File: config.mk
export PLATFORM = ihp-sg13g2
export DESIGN_NAME = ncsi_avmm_csr_master
export DESIGN_NICKNAME = d
export VERILOG_FILES = /design/src/rtl/ncsi_avmm_csr_master.sv
export SDC_FILE = /design/constraint.sdc
export NUM_CORES = 1
export LEC_CHECK = 0
export BUFFER_PORTS_ARGS = -buffer_cell sg13g2_buf_2
export CAP_MARGIN = 20
export CORE_MARGIN = 20
export CORE_UTILIZATION = 45
export DETAILED_ROUTE_END_ITERATION = 8
export PLACE_DENSITY = 0.85
export SYNTH_ARGS = -nofsm -noshare
export SYNTH_HDL_FRONTEND = slang
export SYNTH_SLANG_ARGS = --single-unit
File: constraint.sdc
create_clock -name clk -period 4.43 [get_ports clk]
set_clock_uncertainty 0.1 [all_clocks]
set_input_delay 0.6645 -clock clk [delete_from_list [all_inputs] [get_ports clk]]
set_output_delay 0.6645 -clock clk [all_outputs]
set_load 0.1 [all_outputs]
File: src/rtl/ncsi_avmm_csr_master.sv
// NC-SI CSR request to Avalon-MM master bridge: single read/write with read timeout.
// Optional poll-until-match reads are compiled in only when NCSI_AVMM_POLL_EN is defined.
module ncsi_avmm_csr_master #(
   parameter int unsigned RD_TIMEOUT = 256,
   parameter int unsigned POLL_MAX   = 1024,
   parameter int unsigned POLL_GAP   = 16
) (
   input  logic        clk,
   input  logic        reset,
   input  logic        req_valid,
   output logic        req_ready,
   input  logic [1:0]  req_op,
   input  logic [8:0]  req_addr,
   input  logic [63:0] req_wrdata,
   input  logic [7:0]  req_byteen,
   input  logic [63:0] req_mask,
   output logic        resp_valid,
   output logic [63:0] resp_rddata,
   output logic [1:0]  resp_status,
   output logic [8:0]  m_addr,
   output logic        m_write,
   output logic        m_read,
   output logic [63:0] m_wrdata,
   output logic [7:0]  m_byteen,
   input  logic [63:0] m_rddata,
   input  logic        m_rddvld,
   input  logic        m_waitreq
);
   localparam int unsigned CNT_MAX = (RD_TIMEOUT > POLL_GAP) ? RD_TIMEOUT : POLL_GAP;
   localparam int unsigned CW = $clog2(CNT_MAX + 1);
   localparam logic [CW-1:0] RD_LAST = CW'(RD_TIMEOUT - 1);
   localparam logic [1:0]  ST_OK       = 2'd0;
   localparam logic [1:0]  ST_TIMEOUT  = 2'd1;
   localparam logic [1:0]  ST_POLL_EXH = 2'd2;
   localparam logic [1:0]  ST_ILLEGAL  = 2'd3;
   localparam logic [63:0] TIMEOUT_DATA = 64'hBAADBEEF_DEADBEEF;

   typedef enum logic [2:0] {
      IDLE, WR, RD, RDWAIT,
`ifdef NCSI_AVMM_POLL_EN
      GAP,
`endif
      RESP
   } state_t;

   state_t         state_q, state_d;
   logic [8:0]     addr_q, addr_d;
   logic [63:0]    wrdata_q, wrdata_d;
   logic [7:0]     byteen_q, byteen_d;
   logic [CW-1:0]  cnt_q, cnt_d;
   logic [63:0]    rddata_q, rddata_d;
   logic [1:0]     status_q, status_d;

`ifdef NCSI_AVMM_POLL_EN
   localparam int unsigned AW = $clog2(POLL_MAX + 1);
   localparam logic [CW-1:0] GAP_LAST = CW'(POLL_GAP - 1);
   localparam logic [AW-1:0] ATT_LAST = AW'(POLL_MAX - 1);
   logic           poll_q, poll_d;
   logic [63:0]    mask_q, mask_d;
   logic [AW-1:0]  att_q, att_d;
   logic           match;
   // req_wrdata doubles as the poll expected value
   assign match = ((m_rddata & mask_q) == (wrdata_q & mask_q));
`else
   logic unused_mask;
   assign unused_mask = ^req_mask;
`endif

   always_ff @(posedge clk or posedge reset) begin
      if (reset) begin
         state_q  <= IDLE;
         addr_q   <= '0;
         wrdata_q <= '0;
         byteen_q <= '0;
         cnt_q    <= '0;
         rddata_q <= '0;
         status_q <= '0;
`ifdef NCSI_AVMM_POLL_EN
         poll_q   <= 1'b0;
         mask_q   <= '0;
         att_q    <= '0;
`endif
      end else begin
         state_q  <= state_d;
         addr_q   <= addr_d;
         wrdata_q <= wrdata_d;
         byteen_q <= byteen_d;
         cnt_q    <= cnt_d;
         rddata_q <= rddata_d;
         status_q <= status_d;
`ifdef NCSI_AVMM_POLL_EN
         poll_q   <= poll_d;
         mask_q   <= mask_d;
         att_q    <= att_d;
`endif
      end
   end

   always_comb begin
      state_d  = state_q;
      addr_d   = addr_q;
      wrdata_d = wrdata_q;
      byteen_d = byteen_q;
      cnt_d    = cnt_q;
      rddata_d = rddata_q;
      status_d = status_q;
`ifdef NCSI_AVMM_POLL_EN
      poll_d   = poll_q;
      mask_d   = mask_q;
      att_d    = att_q;
`endif
      case (state_q)
         IDLE: begin
            if (req_valid) begin
               addr_d   = req_addr;
               wrdata_d = req_wrdata;
               byteen_d = req_byteen;
`ifdef NCSI_AVMM_POLL_EN
               poll_d   = 1'b0;
`endif
               case (req_op)
                  2'd0: state_d = RD;
                  2'd1: state_d = WR;
`ifdef NCSI_AVMM_POLL_EN
                  2'd2: begin
                     state_d = RD;
                     poll_d  = 1'b1;
                     mask_d  = req_mask;
                     att_d   = '0;
                  end
`endif
                  default: begin
                     state_d  = RESP;
                     status_d = ST_ILLEGAL;
                     rddata_d = '0;
                  end
               endcase
            end
         end
         WR: begin
            if (!m_waitreq) begin
               state_d  = RESP;
               status_d = ST_OK;
               rddata_d = '0;
            end
         end
         RD: begin
            if (!m_waitreq) begin
               state_d = RDWAIT;
               cnt_d   = '0;
            end
         end
         RDWAIT: begin
            if (m_rddvld) begin
               state_d  = RESP;
               status_d = ST_OK;
               rddata_d = m_rddata;
`ifdef NCSI_AVMM_POLL_EN
               if (poll_q && !match) begin
                  att_d = att_q + 1'b1;
                  if (att_q == ATT_LAST) begin
                     status_d = ST_POLL_EXH;
                  end else begin
                     state_d = GAP;
                     cnt_d   = '0;
                  end
               end
`endif
            end else if (cnt_q == RD_LAST) begin
               state_d  = RESP;
               status_d = ST_TIMEOUT;
               rddata_d = TIMEOUT_DATA;
            end else begin
               cnt_d = cnt_q + 1'b1;
            end
         end
`ifdef NCSI_AVMM_POLL_EN
         GAP: begin
            if (cnt_q == GAP_LAST) state_d = RD;
            else                   cnt_d   = cnt_q + 1'b1;
         end
`endif
         RESP:    state_d = IDLE;
         default: state_d = IDLE;
      endcase
   end

   assign req_ready   = (state_q == IDLE);
   assign resp_valid  = (state_q == RESP);
   assign resp_rddata = rddata_q;
   assign resp_status = status_q;
   assign m_write     = (state_q == WR);
   assign m_read      = (state_q == RD);
   assign m_addr      = addr_q;
   assign m_wrdata    = wrdata_q;
   assign m_byteen    = byteen_q;

endmodule

File: ihp-sg13g2_excerpts/config.mk
# From ihp-sg13g2/config.mk (excerpt)
# A value set with ?= is a default, which the design's own settings replace.
export DONT_USE_CELLS += \
sg13g2_lgcp_1 \
sg13g2_sighold \
sg13g2_slgcp_1 \
sg13g2_dfrbp_2
export CORE_MARGIN ?= 17.5
export PLACE_DENSITY ?= 0.65
export MIN_ROUTING_LAYER    ?= Metal2
export MAX_ROUTING_LAYER    ?= Metal5
File: ihp-sg13g2_excerpts/tech.lef
# From ihp-sg13g2/lef/sg13g2_tech.lef (excerpt)
LAYER Metal2
  TYPE ROUTING ;
  DIRECTION VERTICAL ;
  PITCH 0.48 ;
  WIDTH 0.20 ;
END Metal2
LAYER Metal3
  TYPE ROUTING ;
  DIRECTION HORIZONTAL ;
  PITCH 0.42 ;
  WIDTH 0.20 ;
END Metal3
LAYER Metal4
  TYPE ROUTING ;
  DIRECTION VERTICAL ;
  PITCH 0.48 ;
  WIDTH 0.20 ;
END Metal4
LAYER Metal5
  TYPE ROUTING ;
  DIRECTION HORIZONTAL ;
  PITCH 0.42 ;
  WIDTH 0.20 ;
END Metal5
# From ihp-sg13g2/lef/sg13g2_stdcell.lef (excerpt)
SITE CoreSite
  CLASS CORE ;
  SIZE 0.48 BY 3.78 ;
END CoreSite
File: ihp-sg13g2_excerpts/setRC.tcl
# From ihp-sg13g2/setRC.tcl (excerpt)
# kohm/um and pF/um, for estimates until the routed wires are extracted.
set_layer_rc -layer Metal2 -resistance 2.53519E-03 -capacitance 1.69121E-04
set_layer_rc -layer Metal3 -resistance 1.54329E-03 -capacitance 1.82832E-04
set_layer_rc -layer Metal4 -resistance 6.31424E-04 -capacitance 1.66454E-04
set_layer_rc -layer Metal5 -resistance 6.84051E-04 -capacitance 8.57431E-05
set_wire_rc -signal -resistance 2.07259E-03 -capacitance 1.73072E-04
set_wire_rc -clock -resistance 2.48603E-03 -capacitance 1.44812E-04
File: ihp-sg13g2_excerpts/cells.lib
/* Excerpt of the cell library that the flow read, with its values unchanged. It holds, for a
   selection of cell families, the type with the most total area after synthesis of the first run.
   It also covers part of the worst setup path after layout of the first run. Some of that path's
   arcs have their delay table, with only the index points near the path's slews and loads. Of an
   arc's conditions, only those that set its delay on the path are kept. Other cells, attributes and
   tables are omitted. */
/* ihp-sg13g2/lib/sg13g2_stdcell_typ_1p20V_25C.lib */
library (sg13g2_stdcell_typ_1p20V_25C) {
  delay_model : table_lookup;
  capacitive_load_unit (1,pf);
  leakage_power_unit : "1pW";
  time_unit : "1ns";
  voltage_unit : "1V";
  nom_temperature : 25;
  nom_voltage : 1.2;
  operating_conditions (sg13g2_stdcell_typ_1p20V_25C) {
    process : 1;
    temperature : 25;
    voltage : 1.2;
  }
  lu_table_template (TIMING_DELAY_7x7ds1) {
    variable_1 : input_net_transition;
    variable_2 : total_output_net_capacitance;
  }
  cell (sg13g2_a21oi_1) {
    area : 9.072;
    cell_leakage_power : 114.477;
    pin (Y) {
      direction : "output";
      function : "!((A1*A2)+B1)";
    }
    pin (A1) {
      direction : "input";
      capacitance : 0.00301392;
      rise_capacitance : 0.00298592;
      fall_capacitance : 0.00304192;
    }
    pin (A2) {
      direction : "input";
      capacitance : 0.00304949;
      rise_capacitance : 0.00309582;
      fall_capacitance : 0.00300316;
    }
    pin (B1) {
      direction : "input";
      capacitance : 0.00287829;
      rise_capacitance : 0.0029488;
      fall_capacitance : 0.00280779;
    }
  }
  cell (sg13g2_a221oi_1) {
    area : 14.5152;
    pin (Y) {
      direction : "output";
      function : "!((A1*A2)+(B1*B2)+C1)";
      timing () {
        related_pin : "A1";
        timing_sense : negative_unate;
        timing_type : combinational;
        when : "(A2 * B1 * !B2 * !C1)";
        cell_rise (TIMING_DELAY_7x7ds1) {
          index_1 ("0.0186, 0.0966, 0.174, 0.3294");
          index_2 ("0.039, 0.0648");
          values ( \
            "0.444921, 0.671691", \
            "0.475713, 0.703604", \
            "0.498959, 0.72667", \
            "0.541986, 0.770378" \
          );
        }
      }
    }
    pin (A1) {
      direction : "input";
      capacitance : 0.00296655;
      rise_capacitance : 0.00294125;
      fall_capacitance : 0.00299185;
    }
    pin (A2) {
      direction : "input";
      capacitance : 0.00300247;
      rise_capacitance : 0.00305076;
      fall_capacitance : 0.00295419;
    }
    pin (B1) {
      direction : "input";
      capacitance : 0.00292453;
      rise_capacitance : 0.00291621;
      fall_capacitance : 0.00293285;
    }
    pin (B2) {
      direction : "input";
      capacitance : 0.00302059;
      rise_capacitance : 0.00308525;
      fall_capacitance : 0.00295594;
    }
    pin (C1) {
      direction : "input";
      capacitance : 0.0028559;
      rise_capacitance : 0.00293337;
      fall_capacitance : 0.00277843;
    }
  }
  cell (sg13g2_buf_1) {
    area : 7.2576;
    pin (X) {
      direction : "output";
      function : "A";
      timing () {
        related_pin : "A";
        timing_sense : positive_unate;
        timing_type : combinational;
        cell_rise (TIMING_DELAY_7x7ds1) {
          index_1 ("0.0966, 0.174, 0.3294, 0.6408, 1.263");
          index_2 ("0.0234, 0.039, 0.0648");
          values ( \
            "0.149228, 0.192875, 0.26469", \
            "0.170779, 0.214343, 0.286279", \
            "0.202704, 0.246186, 0.317797", \
            "0.249008, 0.292117, 0.363637", \
            "0.315172, 0.358203, 0.429152" \
          );
        }
      }
    }
    pin (A) {
      direction : "input";
      capacitance : 0.00226339;
      rise_capacitance : 0.00229273;
      fall_capacitance : 0.00223405;
    }
  }
  cell (sg13g2_dfrbpq_1) {
    area : 48.9888;
    cell_leakage_power : 510.516;
    pin (Q) {
      direction : "output";
      function : "IQ";
      timing () {
        related_pin : "CLK";
        timing_sense : non_unate;
        timing_type : rising_edge;
        cell_rise (TIMING_DELAY_7x7ds1) {
          index_1 ("0.0186, 0.0966, 0.174");
          index_2 ("0.0234, 0.039");
          values ( \
            "0.221556, 0.264872", \
            "0.259702, 0.303134", \
            "0.28525, 0.328671" \
          );
        }
      }
    }
    pin (CLK) {
      direction : "input";
      capacitance : 0.00276968;
      rise_capacitance : 0.00296935;
      fall_capacitance : 0.00253673;
    }
    pin (D) {
      direction : "input";
      capacitance : 0.00141962;
      rise_capacitance : 0.00140953;
      fall_capacitance : 0.00142972;
    }
    pin (RESET_B) {
      direction : "input";
      capacitance : 0.00508666;
      rise_capacitance : 0.00509659;
      fall_capacitance : 0.00507838;
    }
    ff (IQ,IQN) {
      clear : "RESET_B'";
      clocked_on : "CLK";
      next_state : "D";
    }
  }
  cell (sg13g2_inv_1) {
    area : 5.4432;
    cell_leakage_power : 63.0032;
    pin (Y) {
      direction : "output";
      function : "!(A)";
    }
    pin (A) {
      direction : "input";
      capacitance : 0.00286745;
      rise_capacitance : 0.0029192;
      fall_capacitance : 0.00281571;
    }
  }
  cell (sg13g2_mux2_1) {
    area : 18.144;
    cell_leakage_power : 246.339;
    pin (X) {
      direction : "output";
      function : "(!S*A0)+(S*A1)";
    }
    pin (A0) {
      direction : "input";
      capacitance : 0.00278055;
      rise_capacitance : 0.00282301;
      fall_capacitance : 0.00273808;
    }
    pin (A1) {
      direction : "input";
      capacitance : 0.00288461;
      rise_capacitance : 0.0029269;
      fall_capacitance : 0.00284232;
    }
    pin (S) {
      direction : "input";
      capacitance : 0.00505031;
      rise_capacitance : 0.00509659;
      fall_capacitance : 0.00500403;
    }
  }
  cell (sg13g2_mux2_2) {
    area : 19.9584;
    pin (X) {
      direction : "output";
      function : "(!S*A0)+(S*A1)";
      timing () {
        related_pin : "S";
        timing_sense : negative_unate;
        timing_type : combinational;
        when : "(A0 * !A1)";
        cell_fall (TIMING_DELAY_7x7ds1) {
          index_1 ("0.0966, 0.174, 0.3294");
          index_2 ("0.001, 0.0468, 0.078");
          values ( \
            "0.193317, 0.272163, 0.310003", \
            "0.214624, 0.293276, 0.331283", \
            "0.245266, 0.323874, 0.36169" \
          );
        }
      }
    }
    pin (A0) {
      direction : "input";
      capacitance : 0.00277208;
      rise_capacitance : 0.00281155;
      fall_capacitance : 0.0027326;
    }
    pin (A1) {
      direction : "input";
      capacitance : 0.00287527;
      rise_capacitance : 0.00291488;
      fall_capacitance : 0.00283566;
    }
    pin (S) {
      direction : "input";
      capacitance : 0.00504218;
      rise_capacitance : 0.0050886;
      fall_capacitance : 0.00499575;
    }
  }
  cell (sg13g2_nand4_1) {
    area : 10.8864;
    pin (Y) {
      direction : "output";
      function : "!(A*B*C*D)";
      timing () {
        related_pin : "A";
        timing_sense : negative_unate;
        timing_type : combinational;
        cell_fall (TIMING_DELAY_7x7ds1) {
          index_1 ("0.0966, 0.174");
          index_2 ("0.001, 0.0234, 0.039");
          values ( \
            "0.0832838, 0.269501, 0.392465", \
            "0.101703, 0.302745, 0.426483" \
          );
        }
      }
    }
    pin (A) {
      direction : "input";
      capacitance : 0.00287103;
      rise_capacitance : 0.00290247;
      fall_capacitance : 0.00283958;
    }
    pin (B) {
      direction : "input";
      capacitance : 0.00301034;
      rise_capacitance : 0.00310698;
      fall_capacitance : 0.00291369;
    }
    pin (C) {
      direction : "input";
      capacitance : 0.00302907;
      rise_capacitance : 0.00313842;
      fall_capacitance : 0.00291972;
    }
    pin (D) {
      direction : "input";
      capacitance : 0.00299934;
      rise_capacitance : 0.00312127;
      fall_capacitance : 0.00287742;
    }
  }
  cell (sg13g2_or3_1) {
    area : 12.7008;
    pin (X) {
      direction : "output";
      function : "(A+B+C)";
      timing () {
        related_pin : "A";
        timing_sense : positive_unate;
        timing_type : combinational;
        cell_fall (TIMING_DELAY_7x7ds1) {
          index_1 ("0.0966, 0.174, 0.3294");
          index_2 ("0.001, 0.0234, 0.039");
          values ( \
            "0.159973, 0.235072, 0.273302", \
            "0.178827, 0.255109, 0.293378", \
            "0.206622, 0.286128, 0.324857" \
          );
        }
      }
    }
    pin (A) {
      direction : "input";
      capacitance : 0.00259423;
      rise_capacitance : 0.00260481;
      fall_capacitance : 0.00258366;
    }
    pin (B) {
      direction : "input";
      capacitance : 0.00252763;
      rise_capacitance : 0.00256438;
      fall_capacitance : 0.00249088;
    }
    pin (C) {
      direction : "input";
      capacitance : 0.00240308;
      rise_capacitance : 0.00249939;
      fall_capacitance : 0.00230678;
    }
  }
}
## The excerpt's cells in the synthesized netlist of the first run

Cells by type:

| library cell | number | total area (µm²) |
|---|---|---|
| dfrbpq_1 | 159 | 7789.2 |
| mux2_1 | 125 | 2268.0 |
| a21oi_1 | 51 | 462.7 |
| inv_1 | 74 | 402.8 |
| mux2_2 | 6 | 119.8 |
| buf_1 | 16 | 116.1 |
| nand4_1 | 3 | 32.7 |
| a221oi_1 | 2 | 29.0 |
| or3_1 | 1 | 12.7 |
| types not in the excerpt (20) | 123 | 1444.1 |
| all cells | 560 | 12677.1 |

## Slew, load and delay along the final worst setup path of the first run

With extracted wires. A load is pins plus wire; the timer also models wire resistance, so a delay can differ from the table's value at that load.

| launch | value |
|---|---|
| kind | reg-to-reg |
| launch clock arrival | 0.3615 ns |

Arcs:

| library cell | timing arc | transitions | wire delay to the input (ns) | slew at the input (ns) | fanout | output load (pF) | cell delay (ns) | arrival at the output (ns) |
|---|---|---|---|---|---|---|---|---|
| dfrbpq_1 | CLK to Q | rise to rise | 0.0000 | 0.0248 | 8 | 0.0325 | 0.2495 | 0.6110 |
| nand4_1 | A to Y | rise to fall | 0.0004 | 0.1371 | 4 | 0.0165 | 0.2273 | 0.8387 |
| or3_1 | A to X | fall to fall | 0.0002 | 0.2178 | 5 | 0.0223 | 0.2597 | 1.0985 |
| a221oi_1 | A1 to Y | fall to rise | 0.0003 | 0.0976 | 8 | 0.0605 | 0.6654 | 1.7643 |
| buf_1 | A to X | rise to rise | 0.0016 | 0.7949 | 6 | 0.0326 | 0.2906 | 2.0565 |
| buf_1 | A to X | rise to rise | 0.0002 | 0.1437 | 7 | 0.0483 | 0.2314 | 2.2881 |
| mux2_2 | S to X | rise to fall | 0.0006 | 0.2016 | 1 | 0.0054 | 0.2277 | 2.5164 |

| at the end point | value |
|---|---|
| arrival | 2.5164 ns |
| data required time | 4.5726 ns |
| slack | 2.0561 ns |

==> flow_summary.ini, run 1 <==
[finish]
fillers = 1284
register_area_sq_um = 7790
diodes = 0
syn2layout_area_growth_pct = 32.3
multi_input_area_sq_um = 3840
fin_area_sq_um = 16800
fin_nets = 1159
drive_gt1_share_pct = 38.1
final_cell_mix = 302 x buf_2, 159 x dfrbpq_1, 125 x mux2_1
final_common_cell = buf_2

[placement]
gp_congestion = 0.566
placed_area_sq_um = 15300
dp_worst_setup_slack_ns = 1.93
port_buffers = 302
hpwl_mm = 24.0

[detailed_routing]
vias = 5400
wl_metal4_microns = 698
drc = 0
ant_nets = 0
dr_wl_metal3_mm = 13.9
routed.top_layer = Metal5
drt-metal2-wl_mm = 16.5
drt-initial-drc-count = 235
dr.pass1.iters = 5
finalWirelength_mm = 31.1
post_drt_wl_per_cell_microns = 33.0
viasPerCell = 5.73

[sta]
fin_ws_ns = 2.06
tns_ns = 0
worstMarginPinSlew_ns = 0.795
hold_viol_final = 0
drv_fanout = 1
min_period_over_period_pct = 53.6
slew-limit-headroom_pct = 68.3
max_freq_mhz = 421
maxSlewViolCount = 0
holdWs_ns = 0.187
finalSetupViolCount = 0
finalCriticalPeriod_ns = 2.37
rsz0062_at_grt = no

[hold_path]
min_path_type = reg -> reg

[cts]
cts_hold_buf = 0
path_clk_slew_ns = 0.02
cts_made_buffers = 49
clk_path_buf_depth = 3
htree_levels = 5
cts-root-buf = buf_8
cts_tree = done
post_cts_resized = 0
cts.sinks = 159
clk_latency_ns = 0.36
cts_setup_buffers = 0

[setup_path]
crit_buf_inv = 2
crit_path_start_kind = register
path_max_fanout = 8
required_ns = 4.57
slowest_stage = a221oi_1
crit_top_cell = buf_1
endpoint_kind = register
worstPathCellList = nand4_1 -> or3_1 -> a221oi_1 -> buf_1 -> buf_1 -> mux2_2
critPathTopFamily = compound AO/OA/AOI/OAI gates
crit_arrival_ns = 2.52
max_stage_delay_ns = 0.67
crit_type = reg -> reg

[logic_synthesis]
ys_seq_area_share_pct = 61.4
synthCells = 560
synth_nets = 776
ys_ff_latch = 159
synth_cell_types = 29
ys.warnings.count = 1
avgSynthCellArea_sq_um = 22.6
syn-cell-area_sq_um = 12700

[floorplan]
core_sq_um = 27200
taps = 0
initial_core_util_pct = 46.6
num_rows = 43
dieArea_sq_um = 43200
die_w_microns = 208
ios = 367
die_h_microns = 208

[global_route]
grt_util_all_layers_pct = 9.27
grt_max_degree = 17
grt_pass1_wl_mm = 44.2
antenna_found_initial = 0
overflow = 0
grt_pass1_vias = 5616

[status]
failed_checks = max-fanout violations
status = finished, violations left

[power]
leakage_nw = 800
power_mw = 7.50
peakVddDrop_mv = 4.92
powerDensity_nw_per_um2 = 447

[job]
maxCapViolations = 0
-- cell families after synthesis --
logic type / synth area share [%]
DFF: 61.4
muxes: 18.8
buffers and inverters: 8.30
AOI/OAI and AO/OA: 6.51
and+or+nand+nor: 4.91
-- cells in the mapped netlist --
library cell | instances | area share [%]
and4_1 | 1 | 0.11
o21ai_1 | 25 | 1.8
nor2_2 | 1 | 0.086
dlygate4sd2_1 | 3 | 0.34
a21o_1 | 5 | 0.50
buf_8 | 10 | 1.9
or3_1 | 1 | 0.10
nand4_1 | 3 | 0.26
nand2_1 | 24 | 1.4
or2_2 | 1 | 0.086
a21oi_1 | 51 | 3.6
a221oi_1 | 2 | 0.23
buf_16 | 4 | 1.4
nor2b_1 | 7 | 0.50
nor3_1 | 5 | 0.36
buf_1 | 16 | 0.92
a22oi_1 | 4 | 0.34
nand3b_1 | 3 | 0.30
inv_1 | 74 | 3.2
nand2b_1 | 4 | 0.29
dfrbpq_1 | 159 | 61
nor2_1 | 8 | 0.46
and2_1 | 2 | 0.14
buf_4 | 5 | 0.57
nor4_1 | 4 | 0.34
mux2_2 | 6 | 0.94
or2_1 | 4 | 0.29
mux2_1 | 125 | 18
nand3_1 | 3 | 0.21
-- final cells by class --
| class | count | share of cell area, % |
|---|---|---|
| timing repair buffer | 370 | 19.3 |
| clock inverter | 1 | 0.0325 |
| inverter | 74 | 2.40 |
| multi-input combinational | 289 | 22.9 |
| sequential | 159 | 46.4 |
| clock buffer | 49 | 8.97 |
-- through the flow --
stage,std cells,util (%)
CTS,942,61.6
floorplan,560,-
global route,942,61.6
finish,942,61.6
detailed placement,892,56.0
global placement,892,56.0
-- power breakdown --
| part | internal, mW | switching [mW] |
|---|---|---|
| registers | 2.68 | 0.195 |
| clock network | 1.07 | 0.475 |
| logic | 0.807 | 2.27 |
-- layer usage --
| metal | vias up | track usage (%) |
|---|---|---|
| Metal5 | - | 0 |
| Metal4 | 2 | 0.280 |
| Metal3 | 96 | 14.5 |
| Metal2 | 2534 | 23.3 |
| Metal1 | 2768 | - |
-- final timing paths --
kind / to / from / slack (ns) / cells past startpoint
max: resp_rddata[12] / cnt_q[0] / 2.06 / 6
min: cnt_q[8] / cnt_q[8] / 0.19 / 1
max reg2reg: resp_rddata[12] / cnt_q[0] / 2.06 / 6
min reg2reg: cnt_q[8] / cnt_q[8] / 0.19 / 1
max in group asynchronous: m_wrdata[29] / reset / 2.81 / 6
min in group asynchronous: m_wrdata[62] / reset / 0.48 / 2
-- flip-flops by register name (all words and copies together), names as in the netlist --
name	cells
m_wrdata	64
resp_rddata	64
cnt_q	9
m_addr	9
m_byteen	8
state_q	3
resp_status	2
-- worst reg2reg max path, stage by stage (launching register included) --
cell and delay [ns]:
dfrbpq_1 0.25, nand4_1 0.23, or3_1 0.26, a221oi_1 0.67, buf_1 0.29, buf_1 0.23, mux2_2 0.23
Power figures use the tool's default switching activity.
==> run 2: changes to the inputs <==
clock period = 2.2 ns   (was 4.43 ns; I/O delays follow)
==> flow_summary.ini, run 2 (same netlist as run 1, synthesis figures left out) <==
[status]
status = finished, violations left
failed_checks = max-fanout violations

[detailed_routing]
drc = 0
finalWirelength_mm = 33.6
vias = 5733
viasPerCell = 5.90
drt-initial-drc-count = 307
post_drt_wl_per_cell_microns = 34.6
ant_nets = 0
dr.pass1.iters = 4

[cts]
clk_latency_ns = 0.36
cts.sinks = 159
post_cts_resized = 0
cts_setup_buffers = 0
cts-root-buf = buf_8
cts_hold_buf = 0
htree_levels = 5
clk_path_buf_depth = 3
path_clk_slew_ns = 0.03
cts_tree = done
cts_made_buffers = 49

[global_route]
grt_util_all_layers_pct = 9.36
antenna_found_initial = 0
grt_pass1_vias = 5586
overflow = 0
grt_max_degree = 17
grt_pass1_wl_mm = 44.2

[sta]
rsz0062_at_grt = no
min_period_over_period_pct = 82.6
maxSlewViolCount = 0
finalCriticalPeriod_ns = 1.82
max_freq_mhz = 551
drv_fanout = 1
finalSetupViolCount = 0
holdWs_ns = 0.0240
worstMarginPinSlew_ns = 0.404
slew-limit-headroom_pct = 83.9
tns_ns = 0
fin_ws_ns = 0.384
hold_viol_final = 0

[setup_path]
crit_arrival_ns = 1.96
path_max_fanout = 8
crit_path_start_kind = register
required_ns = 2.34
crit_type = reg -> reg
endpoint_kind = register

[floorplan]
taps = 0
die_w_microns = 208
dieArea_sq_um = 43200
ios = 367
num_rows = 43
die_h_microns = 208
initial_core_util_pct = 46.6
core_sq_um = 27200

[finish]
drive_gt1_share_pct = 38.3
fin_area_sq_um = 17200
finish.utilization_pct = 63.2
layoutNonFillerInstCount = 972
final_cell_mix = 312 x buf_2, 159 x dfrbpq_1, 125 x mux2_1
fin_nets = 1189
final_common_cell = buf_2
syn2layout_area_growth_pct = 35.8
diodes = 0

[power]
powerDensity_nw_per_um2 = 887
power_mw = 15.3
peakVddDrop_mv = 6.71
leakage_nw = 789

[placement]
placed_area_sq_um = 15400
dp_cells = 901
gp_congestion = 0.558
dp_worst_setup_slack_ns = 0.402
port_buffers = 302
hpwl_mm = 24.2

[job]
maxCapViolations = 0

[hold_path]
min_path_type = in -> reg
[run 2: cell count changes in the layout (fill, tap and decap cells not counted), sizes merged]
| cell | delta |
|---|---|
| dlygate4sd3 | +21 |
| buf | +9 |
[run 2: worst max-delay path, stage by stage (launching register included)]
cell and delay, ns:
dfrbpq_1 0.25, nand4_1 0.23, or3_1 0.27, a221oi_1 0.21
buf_4 0.19, buf_2 0.16, buf_1 0.12, mux2_1 0.16
[run 2: path summary, 6_finish.rpt]
path | cells past startpoint | endpoint | from | slack, ns
min | 3 | resp_rddata[20] | m_rddata[20] | 0.02
min reg2reg | 1 | cnt_q[8] | cnt_q[8] | 0.19
max reg2reg | 7 | resp_rddata[48] | cnt_q[0] | 0.38
min in group asynchronous | 3 | m_wrdata[40] | reset | 0.31
max in group asynchronous | 5 | m_wrdata[32] | reset | 1.23
max | 7 | resp_rddata[48] | cnt_q[0] | 0.38
[run 2: layer usage]
| layer | track usage (%) | routed length [microns] | up-vias | share of wire (%) |
|---|---|---|---|---|
| Metal5 | 0 | 3 | - | 0.0089 |
| Metal4 | 0.0623 | 1010 | 2 | 3.0 |
| Metal3 | 14.7 | 14800 | 141 | 44 |
| Metal2 | 23.6 | 17800 | 2749 | 53 |
| Metal1 | - | - | 2841 | - |
[run 2: cell type report]
cell class | instances | area, sq um
fill | 1234 | 10000
sequential | 159 | 7790
multi-input combinational | 289 | 3840
timing repair buffer | 400 | 3670
clock buffer | 49 | 1500
inverter | 74 | 405
clock inverter | 1 | 5.44
[run 2: where the power goes]
group / internal (mW) / switching (mW)
sequential: 5.39 / 0.411
clock: 2.16 / 0.996
combinational: 1.68 / 4.64
==> run 3: changes to the inputs <==
CORE_UTILIZATION = 43   (was 45)
clock period = 1.5 ns   (was 2.2 ns; I/O delays follow)
==> flow_summary.ini, run 3 (same netlist as run 1, synthesis figures left out) <==
[finish]
final_common_cell = buf_2
drive_gt1_share_pct = 36.9
layoutNonFillerInstCount = 1068
finish.utilization_pct = 66.2
final_cell_mix = 316 x buf_2, 159 x dfrbpq_1, 125 x mux2_1
fin_nets = 1285
diodes = 0
fillers = 1198
syn2layout_area_growth_pct = 48.9

[global_route]
antenna_found_initial = 0
grt_util_all_layers_pct = 10.1
grt_pass1_wl_mm = 50.4
overflow = 0
grt_pass1_vias = 6277
grt_max_degree = 17

[placement]
dp_cells = 916
gp_congestion = 0.615
hpwl_mm = 23.9
port_buffers = 302

[detailed_routing]
vias = 6091
ant_nets = 0
dr.pass1.iters = 4
drc = 0
post_drt_wl_per_cell_microns = 32.9
drt-metal2-wl_mm = 19.4
dr_wl_metal3_mm = 14.3
drt-initial-drc-count = 386
viasPerCell = 5.70
wl_metal4_mm = 1.46
finalWirelength_mm = 35.1

[power]
seq_power_share_pct = 37.3
netSwitchingFraction_pct = 39.0
power_mw = 22.9
leakage_nw = 806
comb_power_share_pct = 42.7
power_switching_mw = 8.94
powerDensity_nw_per_um2 = 1210
p_clk_share_pct = 20.1
peakVddDrop_mv = 14.5
p_int_mw = 14.0

[cts]
clk_latency_ns = 0.36
path_clk_slew_ns = 0.03
cts-root-buf = buf_8
clk_path_buf_depth = 3
cts_made_buffers = 49
htree_levels = 5
cts_tree = done
cts.sinks = 159

[floorplan]
taps = 0
initial_core_util_pct = 44.5
ios = 367
core_sq_um = 28500
die_w_microns = 212
num_rows = 44
dieArea_sq_um = 44800
die_h_microns = 212

[setup_path]
crit_buf_inv = 2
max_stage_delay_ns = 0.21
reg2reg_slack_ns = 0.06
worstPathCellList = nand3b_1 -> or3_1 -> a221oi_1 -> buf_8 -> buf_2 -> mux2_1
regToRegEndpoint = resp_rddata[33]
crit_path_start_kind = register
path_max_fanout = 8
rr_worst_depth = 6
required_ns = 1.65
crit_type = reg -> reg
crit_arrival_ns = 1.59
r2r_start = cnt_q[6]
slowest_stage = a221oi_1
critPathTopFamily = simple AND/OR/NAND/NOR gates
endpoint_kind = register

[sta]
holdWs_ns = 0.0245
max_freq_mhz = 692
drv_fanout = 1
finalSetupViolCount = 0
hold_viol_final = 0
min_period_over_period_pct = 96.3
finalCriticalPeriod_ns = 1.44
maxSlewViolCount = 0
slew-limit-headroom_pct = 89.6
worstMarginPinSlew_ns = 0.260

[hold_path]
hold_path_depth = 4
holdCritStartpoint = m_waitreq
hold_end = state_q[0]
min_path_type = in -> reg

[status]
failed_checks = max-fanout violations
status = finished, violations left

[job]
maxCapViolations = 0
==> run 3: power groups by stage <==
stage                     registers, mW  logic (mW)  clock network (mW)
after floorplan                    13.2        3.08                   0
after global placement             8.44        9.23                   0
after detailed placement           8.49        9.34                   0
after CTS                          8.47        9.51                4.59
after global routing               8.65        10.1                4.84
final                              8.53        9.77                4.59
==> run 3: layer usage <==
layer	vias to the layer above	part of all wire, %	global-route usage (%)
Metal1	3034	-	-
Metal2	2872	55	27.2
Metal3	185	41	14.3
Metal4	0	4.2	0.346
Metal5	-	0	0
==> run 3: cell type report <==
cell class / instances / area (sq um) / area share (%)
inverters: 74 / 408 / 2.16
multi-input cells: 289 / 3860 / 20.5
flip-flops and latches: 159 / 7790 / 41.3
clock buffers: 49 / 1500 / 7.97
clock inverters: 1 / 5.44 / 0.0288
repair buffers: 496 / 5300 / 28.1
==> run 3: how the worst max path moves through the flow <==
stage                           from         endpoint  slack (ns)  depth (start not counted)
after floorplan           state_q[0]        m_addr[2]       -0.02                          6
after global placement      cnt_q[3]  resp_rddata[33]        0.02                          6
after detailed placement    cnt_q[3]  resp_rddata[33]       0.004                          6
after CTS                   cnt_q[3]  resp_rddata[33]       0.004                          6
after global routing        cnt_q[2]  resp_rddata[42]       -0.06                          7
final                       cnt_q[6]  resp_rddata[33]        0.06                          6
==> run 3: timing repair <==
item	4_1_cts	5_1_grt
hold endpoints to repair	99	0
endpoints found under the setup margin	2	43
setup buffers	0	3
gates resized for setup	3	12
hold buffers	99	0
pin swaps	0	5
==> run 3: metrics by stage <==
step                      setup slack, ns  cell area (sq um)  setup TNS [ns]
after CTS                         0.00428              18800               0
after detailed placement          0.00354              15600               0
final                              0.0556              18900               0
after global placement             0.0236              15600               0
after floorplan                   -0.0207              12900           -1.16
after global routing              -0.0610              18900           -1.31
==> run 3: worst register-to-register path: cells and delay by family, from the launching register on <==
family / cells / stage delay, ns
AOI/OAI and AO/OA: 1 / 0.21
buffers and inverters: 2 / 0.30
muxes: 1 / 0.19
DFF: 1 / 0.20
and+or+nand+nor: 2 / 0.33
